## src/rtl/servo_pkg.sv

```systemverilog
// servo_pkg: shared constants, types and angle clamp for the servo PWM block.
package servo_pkg;
    localparam int ANGLE_MAX      = 180;
    localparam int ANGLE_RESET    = 90;
    localparam int DEF_PERIOD_CYC = 1_000_000;
    localparam int DEF_MIN_CYC    = 50_000;
    localparam int DEF_STEP_CYC   = 278;

    typedef logic [7:0]  angle_t;
    typedef logic [16:0] width_t;
    typedef logic [19:0] cnt_t;

    function automatic angle_t clamp_angle(input angle_t a);
        return (a > angle_t'(ANGLE_MAX)) ? angle_t'(ANGLE_MAX) : a;
    endfunction
endpackage

```

## src/rtl/servo_channel.sv

```systemverilog
// servo_channel: one channel's shadow, clamp, slew, width and pulse compare.
// SERVO_SOFTSTART_EN limits the applied angle to 1 degree of movement per frame.
module servo_channel
    import servo_pkg::*;
#(
    parameter int MIN_CYC  = DEF_MIN_CYC,
    parameter int STEP_CYC = DEF_STEP_CYC
) (
    input  logic   clk,
    input  logic   rst,
    input  logic   sample_i,
    input  angle_t angle_i,
    input  logic   en_i,
    input  cnt_t   cnt_i,
    output logic   pwm_o,
    output logic   clamp_o
);
    angle_t tgt, ang_d, ang_q;
    width_t width_q;
    logic   en_q, clamp_q, pwm_q;

    assign tgt = clamp_angle(angle_i);
`ifdef SERVO_SOFTSTART_EN
    assign ang_d = (tgt > ang_q) ? ang_q + 8'd1 : (tgt < ang_q) ? ang_q - 8'd1 : ang_q;
`else
    assign ang_d = tgt;
`endif

    // Width settles one cycle after sampling, so the pulse starts at cnt=1 -> rises 2 cycles after frame_start.
    always_ff @(posedge clk or negedge rst) begin
        if (!rst) begin
            en_q    <= 1'b0;
            clamp_q <= 1'b0;
            ang_q   <= angle_t'(ANGLE_RESET);
            width_q <= width_t'(MIN_CYC + ANGLE_RESET * STEP_CYC);
            pwm_q   <= 1'b0;
        end else begin
            if (sample_i) begin
                en_q    <= en_i;
                clamp_q <= angle_i > angle_t'(ANGLE_MAX);
                ang_q   <= ang_d;
            end
            width_q <= width_t'(MIN_CYC + int'(ang_q) * STEP_CYC);
            pwm_q   <= en_q && cnt_i != '0 && cnt_i <= cnt_t'(width_q);
        end
    end

    assign pwm_o   = pwm_q;
    assign clamp_o = clamp_q;
endmodule

```

## src/rtl/servo_pwm.sv

```systemverilog
// servo_pwm: four-channel servo PWM generator sharing one frame counter.
// SERVO_SOFTSTART_EN enables per-frame angle slew inside each channel.
module servo_pwm
    import servo_pkg::*;
#(
    parameter int PERIOD_CYC = DEF_PERIOD_CYC,
    parameter int MIN_CYC    = DEF_MIN_CYC,
    parameter int STEP_CYC   = DEF_STEP_CYC
) (
    input  logic       clk,
    input  logic       rst,
    input  logic [7:0] angle1,
    input  logic [7:0] angle2,
    input  logic [7:0] angle3,
    input  logic [7:0] angle4,
    input  logic [3:0] ch_en,
    output logic [3:0] pwm,
    output logic       frame_start,
    output logic [3:0] clamp_flag
);
    cnt_t   cnt_q;
    logic   fs_q, wrap;
    angle_t ang [4];

    assign wrap = cnt_q == cnt_t'(PERIOD_CYC - 1);
    assign ang  = '{angle1, angle2, angle3, angle4};

    // Reset parks the counter at the last count so the first edge after release samples.
    always_ff @(posedge clk or negedge rst) begin
        if (!rst) begin
            cnt_q <= cnt_t'(PERIOD_CYC - 1);
            fs_q  <= 1'b0;
        end else begin
            cnt_q <= wrap ? '0 : cnt_q + cnt_t'(1);
            fs_q  <= wrap;
        end
    end

    assign frame_start = fs_q;

    for (genvar g = 0; g < 4; g++) begin : g_ch
        servo_channel #(.MIN_CYC(MIN_CYC), .STEP_CYC(STEP_CYC)) u_ch (
            .clk      (clk),
            .rst      (rst),
            .sample_i (wrap),
            .angle_i  (ang[g]),
            .en_i     (ch_en[g]),
            .cnt_i    (cnt_q),
            .pwm_o    (pwm[g]),
            .clamp_o  (clamp_flag[g])
        );
    end
endmodule

```

## config.mk

```make
export PLATFORM = asap7
export DESIGN_NAME = servo_pwm
export DESIGN_NICKNAME = d
export VERILOG_FILES = /design/src/rtl/servo_pkg.sv /design/src/rtl/servo_channel.sv /design/src/rtl/servo_pwm.sv
export SDC_FILE = /design/constraint.sdc
export NUM_CORES = 1
export LEC_CHECK = 0
export BUFFER_PORTS_ARGS = -buffer_cell BUFx2_ASAP7_75t_R
export CAP_MARGIN = 15
export CORE_ASPECT_RATIO = 1.2
export CORE_MARGIN = 3
export CORE_UTILIZATION = 45
export CORNER = BC
export CTS_CLUSTER_SIZE = 8
export DETAILED_ROUTE_END_ITERATION = 8
export GPL_TIMING_DRIVEN = 0
export REMOVE_ABC_BUFFERS = 1
export SLEW_MARGIN = 20
export SYNTH_ARGS = -nofsm -noshare
export SYNTH_HDL_FRONTEND = slang
export SYNTH_HIERARCHICAL = 1
export SYNTH_MINIMUM_KEEP_SIZE = 0
export SYNTH_SLANG_ARGS = --single-unit
```

## constraint.sdc

```tcl
# times in ps, capacitances in fF
create_clock -name clk -period 938 [get_ports clk]
set_clock_uncertainty 20 [all_clocks]
set_input_delay 46.9 -clock clk [delete_from_list [all_inputs] [get_ports clk]]
set_output_delay 46.9 -clock clk [all_outputs]
set_load 2 [all_outputs]
```

== Word-level counts from Yosys, hierarchy flattened ==
Cells that the tools add are included.
Operators by class
  add/sub/neg operators: 5
  multipliers: 4
  $lt $le $gt $ge: 8
  equality and inequality tests: 1
  muxes and demuxes: 5
  reductions and logical operators: 9
Operators by type and width (count)
  less-or-equal comparator 20 x 17 -> 1 bit: 4
  adder 17 bit (first input constant): 4
  multiplier 8 x 8 -> 16 bit (second input constant): 4
  greater-than comparator 8 bit (second input constant): 4
  two-way mux 8 bit: 4
  adder 20 x 1 -> 20 bit (second input constant): 1
  == test 20 bit (second input constant): 1
  two-way mux 20 bit: 1
  nonzero test 20 bit: 1
  logical AND 1 bit: 8
Word-level totals
  register bits after elaboration: 133
  output and inout bits: 9
  word-level logic and storage cells: 54

== Logic depth before layout (Yosys ltp) ==
Gate-level depths: netlist of the first run.
  depth in word-level cells: 3
  depth in mapped cells: 13
  depth with buffers taken out: 13

== Modules after synthesis ==
Netlist of the first run, hierarchy kept.
Modules (own cells, without submodules)
  servo_channel: instances 4, cells an instance 339, area each 45.300 um^2, seq. area each 10.235 um^2
  servo_pwm: instances 1, cells an instance 100, area each 15.076 um^2, seq. area each 7.961 um^2

== Least setup slack after synthesis of the first run ==
No wires, ideal clock.
  path kind: register -> register
  start: register g_ch[0].u_ch.ang_q[3]
  end: register g_ch[0].u_ch.width_q[13]
  library setup time: 14.7 ps
  data arrival time: 413.8 ps
  setup slack: 489.5 ps
  cell stages (with the launch flop): 14
  buffers on the path: 0
  cell sequence: DFFASRHQNx1 > FAx1 > XNOR2x2 > OR5x1 > AND2x2 > FAx1 > AND3x1 > OR3x1 > AND4x1 > AND4x1 > NOR2x1 > XNOR2x2 > AND5x1 > XOR2x2
Between the ends
  cells in the longest elaborated chain, start to end: 2
RTL lines
  start, declared: RTL line servo_channel.sv:18  | angle_t tgt, ang_d, ang_q;
  start signal, assigned: RTL line servo_channel.sv:34  | ang_q <= angle_t'(ANGLE_RESET);
  start signal, assigned: RTL line servo_channel.sv:41  | ang_q <= ang_d;
  multiplier 8 x 8 -> 16 bit: RTL line servo_channel.sv:43  | width_q <= width_t'(MIN_CYC + int'(ang_q) * STEP_CYC);
  adder 17 bit: RTL line servo_channel.sv:43
  end signal, assigned: RTL line servo_channel.sv:35  | width_q <= width_t'(MIN_CYC + ANGLE_RESET * STEP_CYC);
  end signal, assigned: RTL line servo_channel.sv:43
  end, declared: RTL line servo_channel.sv:19  | width_t width_q;
No other way between the ends.
A chain may end at the register's enable or synchronous reset.

== Worst setup path in the final report of the first run ==
  start: register g_ch[2].u_ch.ang_q[3]
  end: register g_ch[2].u_ch.width_q[13]
Between the ends
  cells in the longest elaborated chain, start to end: 2
RTL lines (RTL line)
  start, declared: servo_channel.sv:18
  start signal, assigned: servo_channel.sv:34
  start signal, assigned: servo_channel.sv:41
  multiplier 8 x 8 -> 16 bit: servo_channel.sv:43
  adder 17 bit: servo_channel.sv:43
  end signal, assigned: servo_channel.sv:35
  end signal, assigned: servo_channel.sv:43
  end, declared: servo_channel.sv:19
No other way between the ends.

==> results of run 1 <==
-- cell usage in the layout (no fill, tap or decap), types with 48 or more instances in the layout --
| master | Yosys | routed |
|---|---|---|
| AND2x2 | 87 | 87 |
| AND3x1 | 53 | 53 |
| AND4x1 | 48 | 48 |
| BUFx2 | 44 | 119 |
| DFFASRHQNx1 | 129 | 129 |
| INVx1 | 114 | 114 |
| NAND2x1 | 98 | 98 |
| OA211x2 | 57 | 57 |
| OA21x2 | 65 | 65 |
| OR3x1 | 67 | 67 |
| OR4x1 | 50 | 50 |
| TIEHIx1 | 5 | 129 |
| XNOR2x2 | 127 | 127 |
| XOR2x2 | 81 | 81 |
-- state kept, by name, summed over array words and instances, names as in the netlist --
signal	flops
cnt_q	20
frame_start	1
g_ch.u_ch/ang_q	32
g_ch.u_ch/clamp_o	4
g_ch.u_ch/en_q	4
g_ch.u_ch/pwm_o	4
g_ch.u_ch/width_q	64
-- worst paths after layout --
kind / start / to / slack [ps] / cells past startpoint
max reg2reg: g_ch[2].u_ch/ang_q[3]$_DFFE_PN1P_ / g_ch[2].u_ch/width_q[13]$_DFF_PN1_ / 406 / 13
min in group asynchronous: rst / g_ch[3].u_ch/width_q[16]$_DFF_PN1_ / 17 / 4
min: ch_en[0] / g_ch[0].u_ch/en_q$_DFFE_PN0P_ / 3 / 4
max: g_ch[2].u_ch/ang_q[3]$_DFFE_PN1P_ / g_ch[2].u_ch/width_q[13]$_DFF_PN1_ / 406 / 13
max in group asynchronous: rst / g_ch[2].u_ch/width_q[3]$_DFF_PN1_ / 759 / 6
min reg2reg: g_ch[1].u_ch/clamp_o$_DFFE_PN0P_ / g_ch[1].u_ch/clamp_o$_DFFE_PN0P_ / 18 / 1
-- per-stage QoR --
stage / setup WS [ps] / hold slack [ps]
after floorplan: 450.7 / 1.108
after global placement: 413.8 / 17.92
after detailed placement: 410.8 / 18.31
after CTS: 406.9 / 0.4721
after global routing: 384.8 / 1.936
final: 406.3 / 2.809
-- layer usage --
layer	vias to the layer above	share of wire (%)	GRT usage, %	wire [um]
M2	7885	36	13.26	1408
M4	70	6.7	1.642	260
M3	519	54	14.30	2116
M6	0	0	0	0
M5	2	2.5	1.591	98
M7	-	0	0	0
M1	5345	-	-	-
-- what timing repair did --
item                                   4_1_cts  5_1_grt
endpoints found under the hold margin       73        1
gates resized for setup                      0        0
hold buffers                                73        1
-- layout make-up --
cell class / count / share of cell area (%)
multi-input combinational: 1139 / 62.54
sequential: 129 / 22.38
clock inverter: 9 / 0.3736
tap: 166 / 2.215
clock buffer: 23 / 3.016
inverter: 118 / 2.389
tie: 129 / 2.582
timing repair buffer: 125 / 4.510
-- critical path: cells and delay by family (launching register included) --
family	cells	cell delay, ps
simple gates	8	188
fa+ha+maj	2	119
flops	1	89
xor+xnor	3	88
-- power by group through the flow --
stage | Sequential [mW] | Clock (mW) | Combinational, mW
6_report | 0.142 | 0.314 | 0.0218
3_3_place_gp | 0.146 | 0 | 0.0146
2_1_floorplan | 0.145 | 0 | 0.00540
5_1_grt | 0.142 | 0.326 | 0.0232
3_5_place_dp | 0.145 | 0 | 0.0159
4_1_cts | 0.142 | 0.318 | 0.0215
-- cell families after synthesis --
kind of cell,Yosys count,share of synthesized area [%]
other,5,0.1114
buffers and inverters,183,5.348
and+or+nand+nor,562,27.75
AOI/OAI and AO/OA,277,17.15
adders and majority gates,68,5.586
xor gates and xnor gates,232,19.14
DFF,129,24.91
==> summary.txt, run 1 <==
Outcome
  • Status: finished, final reports clean

Setup path
  • CP Class: register to register
  • Worst setup EP type: register
  • Crit-path max FO: 13
  • WP data required: 962 ps
  • CP max stage cell: FAx1
  • Startpoint types: register
  • Critical Path AT: 556 ps
  • Largest stage delay, worst path: 93 ps
  • CP Cell Sequence: FAx1 > XNOR2x2 > OR5x1 > AND2x2 > FAx1 > AND3x1 > OR3x1 > AND4x1 > AND4x1 > NOR2x1 > XNOR2x2 > AND5x1 > XOR2x2

Pwr
  • Clock network fraction of design power: 65.7%
  • P_int: 0.3579 mW
  • P_sw: 0.1198 mW
  • Logic pwr share: 4.6%
  • Max VDD drop: 2.296 mV
  • Sequential power share: 29.8%
  • P_leak: 150.4 nW
  • Sw frac: 25.06%
  • Pwr Total: 0.4778 mW
  • Pwr Density: 2187 nW/um2

Yosys
  • YS warnings: 36
  • Unique masters post-synth: 42
  • Seq/Total Area, Yosys: 24.91%
  • Ys flop type: DFFASRHQNx1
  • Synth top area cells: DFFASRHQNx1, XNOR2x2, XOR2x2, NAND2x1, AND2x2
  • Yosys reg bits: 129
  • Post-synth ARST share: 100.0%
  • Biggest area consumer among synthesized cells: DFFASRHQNx1
  • Share of the synthesized area in the top cell type: 24.91%
  • Cells after synthesis: 1456
  • Most frequent cell after synthesis: DFFASRHQNx1
  • Post-synth top cells: DFFASRHQNx1, XNOR2x2, INVx1, NAND2x1, AND2x2
  • Synth Cell Area: 196.3 um2
  • Synth Area per Inst: 0.1348 um2

Run
  • Max Cap Violations: 0

Global route
  • Largest net degree at the start of global routing: 53
  • Vias in the first global route: 12620
  • First-pass GRT wire length: 6146 um
  • Total gr overflow: 0
  • Gr usage total: 6.406%

Layout
  • Proportion of layout cells with a drive suffix above 1: 41.51%
  • # fillers: 2229
  • Area grow syn2layout: 11.34%
  • # nets final: 1725
  • Multi-input gate area: 136.7 um2
  • Final core utilization: 51.30%
  • Ant diodes: 0
  • Finished Layout Cells: 1838
  • Cell area after layout: 218.5 um2
  • Register area: 48.90 um2

Clock tree
  • Clock Sinks: 129
  • CTS clk-pin slew, worst paths: 11 ps
  • Latest clock arrival within the worst-skew pair: 63 ps
  • CTS H-Tree Depth: 4
  • TritonCTS clock tree: built
  • Max Root-Sink Buffers: 2
  • Post-CTS Setup Bufs: 0
  • Root buffer cell: BUFx8
  • Total CTS buffers: 17

Routing
  • Via count: 13820
  • Detail Route Antenna Nets: 0
  • Drt total wl: 3883 um
  • Detailed Routing Iterations Pass 1: 7
  • DRT iter0 DRCs: 432
  • DR vias/cell: 7.520
  • Wire per inst: 2.113 um
  • DRC: 0

Placed design
  • Routability cong.: 0.5515
  • Placed standard-cell area: 205.7 um2
  • Post-DP HPWL: 2920 um
  • Cells after DPL: 1732
  • IO buf count: 46

Min path
  • Hold Path Class: primary input to register

STA
  • RSZ-0062 raised after global routing: no
  • Slew Limit Headroom: 48.58%
  • Least-Margin Pin Slew: 164.6 ps
  • Hold Fails Final Rpt: 0
  • Final min period: 531.7 ps
  • Slew Limit Fails: 0
  • # setup viols final: 0
  • Part of the cycle the worst path needs: 56.69%
  • Post-route setup TNS: 0 ps
  • Max Fclk: 1881 MHz

Floorplan
  • Die width: 25.06 um
  • Die H: 28.88 um
  • Die area: 723.8 um2
  • Initial Utilization: 46.08%
  • Top Ports: 47
  • Core box area: 426.0 um2
  • Row cnt: 83
Note: power is estimated with default switching activity, not from simulation.
==> run 2: changes to the inputs <==
Settings changed: ABC_AREA set to 1, PLACE_DENSITY set to 0.65.
Clock period 938 ps to 460 ps, I/O delays scaled along.
==> summary.txt, run 2 <==
Global route
  • Layer with the highest usage: M3
  • Total gr overflow: 0 (unchanged)
  • First-pass GRT wire length: 5558 um (-9.6%)
  • M2 usage: 11.91% (-1.3 points)
  • Largest net degree at the start of global routing: 55 (+3.8%)
  • M3 Use GR: 13.60% (-0.71 points)
  • Gr usage total: 5.878% (-0.53 points)
  • Vias in the first global route: 12050 (-4.5%)
  • M4 Use GR: 1.626% (-0.016 points)

Routing
  • Via count: 12520 (-9.4%)
  • Drt total wl: 3318 um (-15%)
  • DRT iter0 DRCs: 197 (-54%)
  • Detailed Routing Iterations Pass 1: 4 (-3)
  • DR vias/cell: 6.462 (-14%)
  • Wire per inst: 1.712 um (-19%)
  • Detail Route Antenna Nets: 0 (unchanged)
  • DRC: 0 (unchanged)

Yosys
  • Seq/Total Area, Yosys: 26.18% (+1.3 points)
  • Share of the synthesized area in the top cell type: 26.18% (+1.3 points)
  • Yosys reg bits: 129 (unchanged)
  • Unique masters post-synth: 38 (-9.5%)
  • Synth Cell Area: 186.8 um2 (-4.9%)
  • Cells after synthesis: 1461 (+0.34%)
  • Post-synth ARST share: 100.0% (unchanged)
  • YS warnings: 36 (unchanged)
  • Synth top area cells: DFFASRHQNx1, XOR2x2, NOR2x1, AOI21x1, OAI21x1
  • Most frequent cell after synthesis: INVx1
  • Biggest area consumer among synthesized cells: DFFASRHQNx1
  • Ys flop type: DFFASRHQNx1
  • Synth Area per Inst: 0.1278 um2 (-5.2%)
  • Post-synth top cells: INVx1, NOR2x1, DFFASRHQNx1, NAND2x1, XOR2x2

Pwr
  • Max VDD drop: 3.744 mV (+63%)
  • Pwr Density: 4746 nW/um2 (+120%)
  • P_leak: 134.9 nW (-10%)
  • Pwr Total: 1.019 mW (+110%)

Run
  • Max Cap Violations: 0 (unchanged)

Setup path
  • R2R Setup Slk: 34 ps (-372 ps)
  • WP data required: 483 ps (-479 ps)
  • Worst path top cell family by delay: adder cells
  • R2R cell count: 13 (unchanged)
  • CP Class: register to register
  • Reg2Reg Launch Point: g_ch[2].u_ch/ang_q[1]$_DFFE_PN1P_
  • Largest stage delay, worst path: 71 ps (-22 ps)
  • Top cell by count, worst path: INVx1
  • CP Cell Sequence: XOR2x2 > INVx1 > FAx1 > INVx1 > AOI21x1 > FAx1 > INVx1 > AND2x4 > AOI21x1 > XOR2x1 > NAND2x1 > NOR2x1 > XOR2x2
  • Startpoint types: register
  • CP max stage cell: DFFASRHQNx1
  • Critical Path AT: 449 ps (-107 ps)
  • Worst setup EP type: register
  • Crit-path max FO: 8 (-5)
  • Worst flop-to-flop path endpoint: g_ch[2].u_ch/width_q[14]$_DFF_PN0_
  • Bufs and invs on worst path: 3 (+3)

Layout
  • Biggest register: g_ch.u_ch/width_q
  • Proportion of layout cells with a drive suffix above 1: 34.29% (-7.2 points)
  • Largest register FFs: 64 (unchanged)
  • # fillers: 2062 (-7.5%)
  • Finished Layout Cells: 1938 (+5.4%)
  • Ant diodes: 0 (unchanged)
  • Most frequent cells in the layout: INVx1, BUFx2, NOR2x1
  • Most common cell after layout, fill and taps aside: INVx1
  • Area grow syn2layout: 15.00%
  • # nets final: 1830 (+6.1%)
  • Biggest regs: g_ch.u_ch/width_q: 64 flops, g_ch.u_ch/ang_q: 32 flops, cnt_q: 20 flops
  • Final core utilization: 53.02% (+1.7 points)

STA
  • RSZ-0062 raised after global routing: no
  • Least-Margin Pin Slew: 131.9 ps (-32.62 ps)
  • # setup viols final: 0 (unchanged)
  • Hold Fails Final Rpt: 0 (unchanged)
  • Slew Limit Fails: 0 (unchanged)
  • Slew Limit Headroom: 58.77% (+10 points)
  • Final min period: 426.0 ps (-105.8 ps)
  • Worst setup margin: 34.02 ps (-372.2 ps)
  • Part of the cycle the worst path needs: 92.60% (+36 points)
  • Post-route setup TNS: 0 ps (unchanged)
  • Max Fclk: 2348 MHz (+25%)

Floorplan
  • Die area: 696.4 um2 (-3.8%)
  • Die H: 28.32 um (-1.9%)
  • Top Ports: 47 (unchanged)
  • Initial Utilization: 46.10% (about the same)
  • Core box area: 405.1 um2 (-4.9%)
  • Die width: 24.60 um (-1.9%)
  • Row cnt: 81 (-2.4%)

Clock tree
  • Latest clock arrival within the worst-skew pair: 60 ps (-3 ps)
  • CTS clk-pin slew, worst paths: 9 ps (-2 ps)
  • Max Root-Sink Buffers: 2 (unchanged)
  • CTS resizes: 0 (unchanged)
  • Clock Sinks: 129 (unchanged)
  • Root buffer cell: BUFx8
  • CTS H-Tree Depth: 4 (unchanged)
  • Total CTS buffers: 17 (unchanged)
  • TritonCTS clock tree: built

Min path
  • Hold Path Class: primary input to asynchronous set/reset pin

Placed design
  • IO buf count: 46 (unchanged)
  • Cells after DPL: 1769 (+2.1%)
  • DP Worst Slack: 35.32 ps (-375.5 ps)
  • Post-DP HPWL: 2603 um (-11%)
  • Routability cong.: 0.5533 (+0.33%)

Outcome
  • Status: finished, final reports clean
[run 2: changes by cell type after synthesis, moves of 30 or more]
cell	before	now
NOR2x1	36	138
INVx1	114	209
XNOR2x2	127	40
AOI21x1	20	97
OR3x1	67	4
OAI21x1	42	95
AND4x1	48	1
OA211x2	57	16
AO21x1	29	69
BUFx2	44	4
MAJx2	40	0
OR4x1	50	17
XOR2x2	81	113
NOR2x2	0	30
[run 2: how the worst max path moves through the flow]
stage,from,depth (start not counted),end
floorplan,g_ch[0].u_ch/ang_q[1]$_DFFE_PN1P_,13,g_ch[0].u_ch/width_q[14]$_DFF_PN0_
global placement,g_ch[2].u_ch/ang_q[1]$_DFFE_PN1P_,13,g_ch[2].u_ch/width_q[14]$_DFF_PN0_
detailed placement,g_ch[3].u_ch/ang_q[1]$_DFFE_PN1P_,13,g_ch[3].u_ch/width_q[14]$_DFF_PN0_
CTS,g_ch[3].u_ch/ang_q[1]$_DFFE_PN1P_,13,g_ch[3].u_ch/width_q[14]$_DFF_PN0_
global route,g_ch[2].u_ch/ang_q[1]$_DFFE_PN1P_,13,g_ch[2].u_ch/width_q[14]$_DFF_PN0_
finish,g_ch[2].u_ch/ang_q[1]$_DFFE_PN1P_,13,g_ch[2].u_ch/width_q[14]$_DFF_PN0_
[run 2: metrics by stage]
stage          instance area [um2]  hold slack, ps
6_report                     214.8          0.4369
5_1_grt                      214.8           1.108
4_1_cts                      214.8          0.2181
3_5_place_dp                 197.4           17.34
3_3_place_gp                 196.8           17.23
2_1_floorplan                188.7          -22.79
[run 2: area by class of cell]
class,instances,area (um2),share of cell area [%]
Clock buffer,29,7.130,3.320
Tap cell,162,4.724,2.200
Sequential cell,129,48.90,22.77
Tie cell,129,5.642,2.627
Multi-Input combinational cell,1066,123.4,57.44
Clock inverter,2,0.1458,0.06789
Inverter,235,10.77,5.017
Timing Repair Buffer,186,14.08,6.558
[run 2: layer usage]
metal  wire length (um)  up-vias
M5                   55        0
M4                  216       47
M6                    0        0
M2                 1187     7009
M3                 1860      369
M7                    0        -
M1                    -     5098
[run 2: where the power goes]
group,internal [mW],switching [mW],leakage (nW)
sequential,0.274,0.00711,13.8
combinational,0.0517,0.0583,114
clock,0.433,0.195,7.06
total,0.759,0.260,135
[run 2: cell families after synthesis]
logic type | share of synthesized area [%]
DFF | 26.18
other | 0.1171
buffers and inverters | 7.643
AOI/OAI and AO/OA | 21.96
xor gates and xnor gates | 14.92
and+or+nand+nor | 26.11
adders and majority gates | 3.060
[run 2: tightest hold or removal path, stage by stage]
cell and delay (ps):
BUFx2 10, BUFx2 11, BUFx2 11, BUFx4 20, BUFx16f 18
[run 2: repair_timing]
action	CTS	global route
setup endpoints to repair	0	0
hold buffers	138	0
setup buffers	0	0
endpoints found under the hold margin	89	0
==> run 3: changes to the inputs <==
Settings changed: CAP_MARGIN 15 to unset, CORE_UTILIZATION 45 to 52, PLACE_DENSITY 0.65 to 0.73.
==> summary.txt, run 3 (synthesized netlist as in run 2, its figures left out) <==
Layout
  • Biggest regs: g_ch.u_ch/width_q: 64 flops, g_ch.u_ch/ang_q: 32 flops, cnt_q: 20 flops
  • Biggest register: g_ch.u_ch/width_q
  • Most common cell after layout, fill and taps aside: INVx1
  • Ant diodes: 0 (unchanged)
  • # nets final: 1854 (+1.3%)
  • Most frequent cells in the layout: INVx1, BUFx2, NOR2x1
  • Largest register FFs: 64 (unchanged)
  • Final core utilization: 61.41% (+8.4 points)
  • Area grow syn2layout: 14.70%
  • Cell area after layout: 214.2 um2 (-0.26%)
  • Finished Layout Cells: 1951 (+0.67%)
  • Proportion of layout cells with a drive suffix above 1: 35.20% (+0.91 points)

Routing
  • Drt total wl: 3337 um (+0.57%)
  • Detail Route Antenna Nets: 0 (unchanged)
  • DR vias/cell: 6.550 (+1.4%)
  • Via count: 12780 (+2.0%)
  • DRT iter0 DRCs: 225 (+14%)
  • Wire per inst: 1.710 um (about the same)
  • Detailed Routing Iterations Pass 1: 4 (unchanged)
  • DRC: 0 (unchanged)

Placed design
  • Placed standard-cell area: 197.1 um2 (-0.18%)
  • Cells after DPL: 1757 (-0.68%)
  • Post-DP HPWL: 2567 um (-1.4%)
  • IO buf count: 46 (unchanged)
  • Routability cong.: 0.5462 (-1.3%)

Min path
  • Hold Path Class: primary input to register
  • Hold Crit Endpoint: g_ch[3].u_ch/ang_q[2]$_DFFE_PN0P_
  • Worst Hold Depth: 6
  • HP Start: angle4[2]

Global route
  • Vias in the first global route: 12340 (+2.4%)
  • Largest net degree at the start of global routing: 57 (+3.6%)
  • Gr usage total: 6.685% (+0.81 points)
  • First-pass GRT wire length: 5603 um (+0.81%)
  • Total gr overflow: 0 (unchanged)

Floorplan
  • Die area: 623.5 um2 (-10%)
  • Row cnt: 75 (-7.4%)
  • Initial Utilization: 53.54% (+7.4 points)
  • Top Ports: 47 (unchanged)
  • Die H: 26.76 um (-5.5%)
  • Core box area: 348.8 um2 (-14%)
  • Die width: 23.30 um (-5.3%)

Setup path
  • Top cell by count, worst path: INVx1
  • CP max stage cell: FAx1
  • Largest stage delay, worst path: 73 ps (+2 ps)
  • WP data required: 488 ps (+5 ps)
  • Reg2Reg Launch Point: g_ch[1].u_ch/ang_q[1]$_DFFE_PN1P_
  • Worst flop-to-flop path endpoint: g_ch[1].u_ch/width_q[14]$_DFF_PN0_
  • Worst setup EP type: register
  • CP Class: register to register
  • Critical Path AT: 459 ps (+10 ps)
  • Crit-path max FO: 8 (unchanged)
  • Startpoint types: register
  • R2R cell count: 13 (unchanged)
  • CP Cell Sequence: XOR2x2 > INVx1 > FAx1 > INVx1 > AOI21x1 > FAx1 > INVx1 > AND2x4 > AOI21x1 > XOR2x1 > NAND2x1 > NOR2x1 > XOR2x2
  • R2R Setup Slk: 29 ps (-5 ps)

STA
  • Hold WS: 3.969 ps (+3.533 ps)
  • Slew Limit Fails: 0 (unchanged)
  • Max Fclk: 2319 MHz (-1.2%)
  • Least-Margin Pin Slew: 120.7 ps (-11.20 ps)
  • Post-route setup TNS: 0 ps (unchanged)
  • Slew Limit Headroom: 62.27% (+3.5 points)
  • # setup viols final: 0 (unchanged)
  • RSZ-0062 raised after global routing: no
  • Final min period: 431.3 ps (+5.282 ps)
  • Hold Fails Final Rpt: 0 (unchanged)
  • Part of the cycle the worst path needs: 93.75% (+1.1 points)

Run
  • Max Cap Violations: 0 (unchanged)

Pwr
  • Max VDD drop: 3.010 mV (-20%)
  • Pwr Density: 4035 nW/um2 (-15%)
  • P_leak: 134.1 nW (-0.59%)

Outcome
  • Status: finished, final reports clean

Clock tree
  • Total CTS buffers: 17 (unchanged)
  • Clock Sinks: 129 (unchanged)
  • Post-CTS Setup Bufs: 0 (unchanged)
  • CTS clk-pin slew, worst paths: 12 ps (+3 ps)
  • CTS H-Tree Depth: 4 (unchanged)
  • TritonCTS clock tree: built
  • Root buffer cell: BUFx4
  • Max Root-Sink Buffers: 2 (unchanged)
  • Latest clock arrival within the worst-skew pair: 64 ps (+4 ps)
[run 3: changes by cell type in the layout (fill, tap and decap cells not counted)]
cell / delta
BUFx16f: -16
INVx5: +3
BUFx8: -3
BUFx2: +19
BUFx10: +16
INVx4: +2
INVx3: +3
BUFx4: +1
[run 3: worst max-delay path by stage]
stage	startpoint	endpoint	slack [ps]	cells after the start
4_1_cts	g_ch[1].u_ch/ang_q[1]$_DFFE_PN1P_	g_ch[1].u_ch/width_q[14]$_DFF_PN0_	27	13
3_5_place_dp	g_ch[1].u_ch/ang_q[1]$_DFFE_PN1P_	g_ch[1].u_ch/width_q[14]$_DFF_PN0_	31	13
6_report	g_ch[1].u_ch/ang_q[1]$_DFFE_PN1P_	g_ch[1].u_ch/width_q[14]$_DFF_PN0_	29	13
5_1_grt	g_ch[1].u_ch/ang_q[1]$_DFFE_PN1P_	g_ch[1].u_ch/width_q[14]$_DFF_PN0_	10	13
3_3_place_gp	g_ch[1].u_ch/ang_q[1]$_DFFE_PN1P_	g_ch[1].u_ch/width_q[14]$_DFF_PN0_	33	13
2_1_floorplan	g_ch[0].u_ch/ang_q[1]$_DFFE_PN1P_	g_ch[0].u_ch/width_q[14]$_DFF_PN0_	64	13
[run 3: per-layer routing]
metal / up-vias / GRT usage (%) / share of wire [%] / routed length [um]
M5: 0 / 1.275 / 1.7 / 57
M4: 48 / 1.820 / 7.6 / 252
M1: 5147 / - / - / -
M6: 0 / 0 / 0 / 0
M7: - / 0 / 0 / 0
M2: 7106 / 13.76 / 36 / 1190
M3: 478 / 15.20 / 55 / 1837
[run 3: report_power, final]
group,switching [mW],internal (mW)
Sequential,0.00717,0.273
Combinational,0.0593,0.0535
Clock,0.186,0.286
[run 3: repair_timing]
action	4_1_cts	5_1_grt
hold buffers	162	0
hold endpoints to repair	154	0
endpoints found under the setup margin	0	0
resized for setup	0	0
[run 3: critical path, delay by kind of cell (launching register included)]
family | cells | cell delay [ps]
and+or+nand+nor | 3 | 48
buffers and inverters | 3 | 51
DFF | 1 | 72
xor gates and xnor gates | 3 | 88
AOI/OAI and AO/OA | 2 | 37
adders and majority gates | 2 | 96
[run 3: area by class of cell]
cell class,count,area (um2)
clock inverter,10,0.8456
tap,150,4.374
fill,1813,134.6
multi-input combinational,1066,123.4
tie,129,5.642
clock buffer,22,4.476
timing repair buffer,210,15.83
inverter,235,10.77
sequential,129,48.90
[run 3: stage by stage]
step           worst slack [ps]  power (mW)
5_1_grt                   9.750      0.8899
3_3_place_gp              33.39      0.3758
4_1_cts                   26.86      0.8673
3_5_place_dp              30.96      0.3788
2_1_floorplan             64.22      0.3534
6_report                  28.74      0.8643
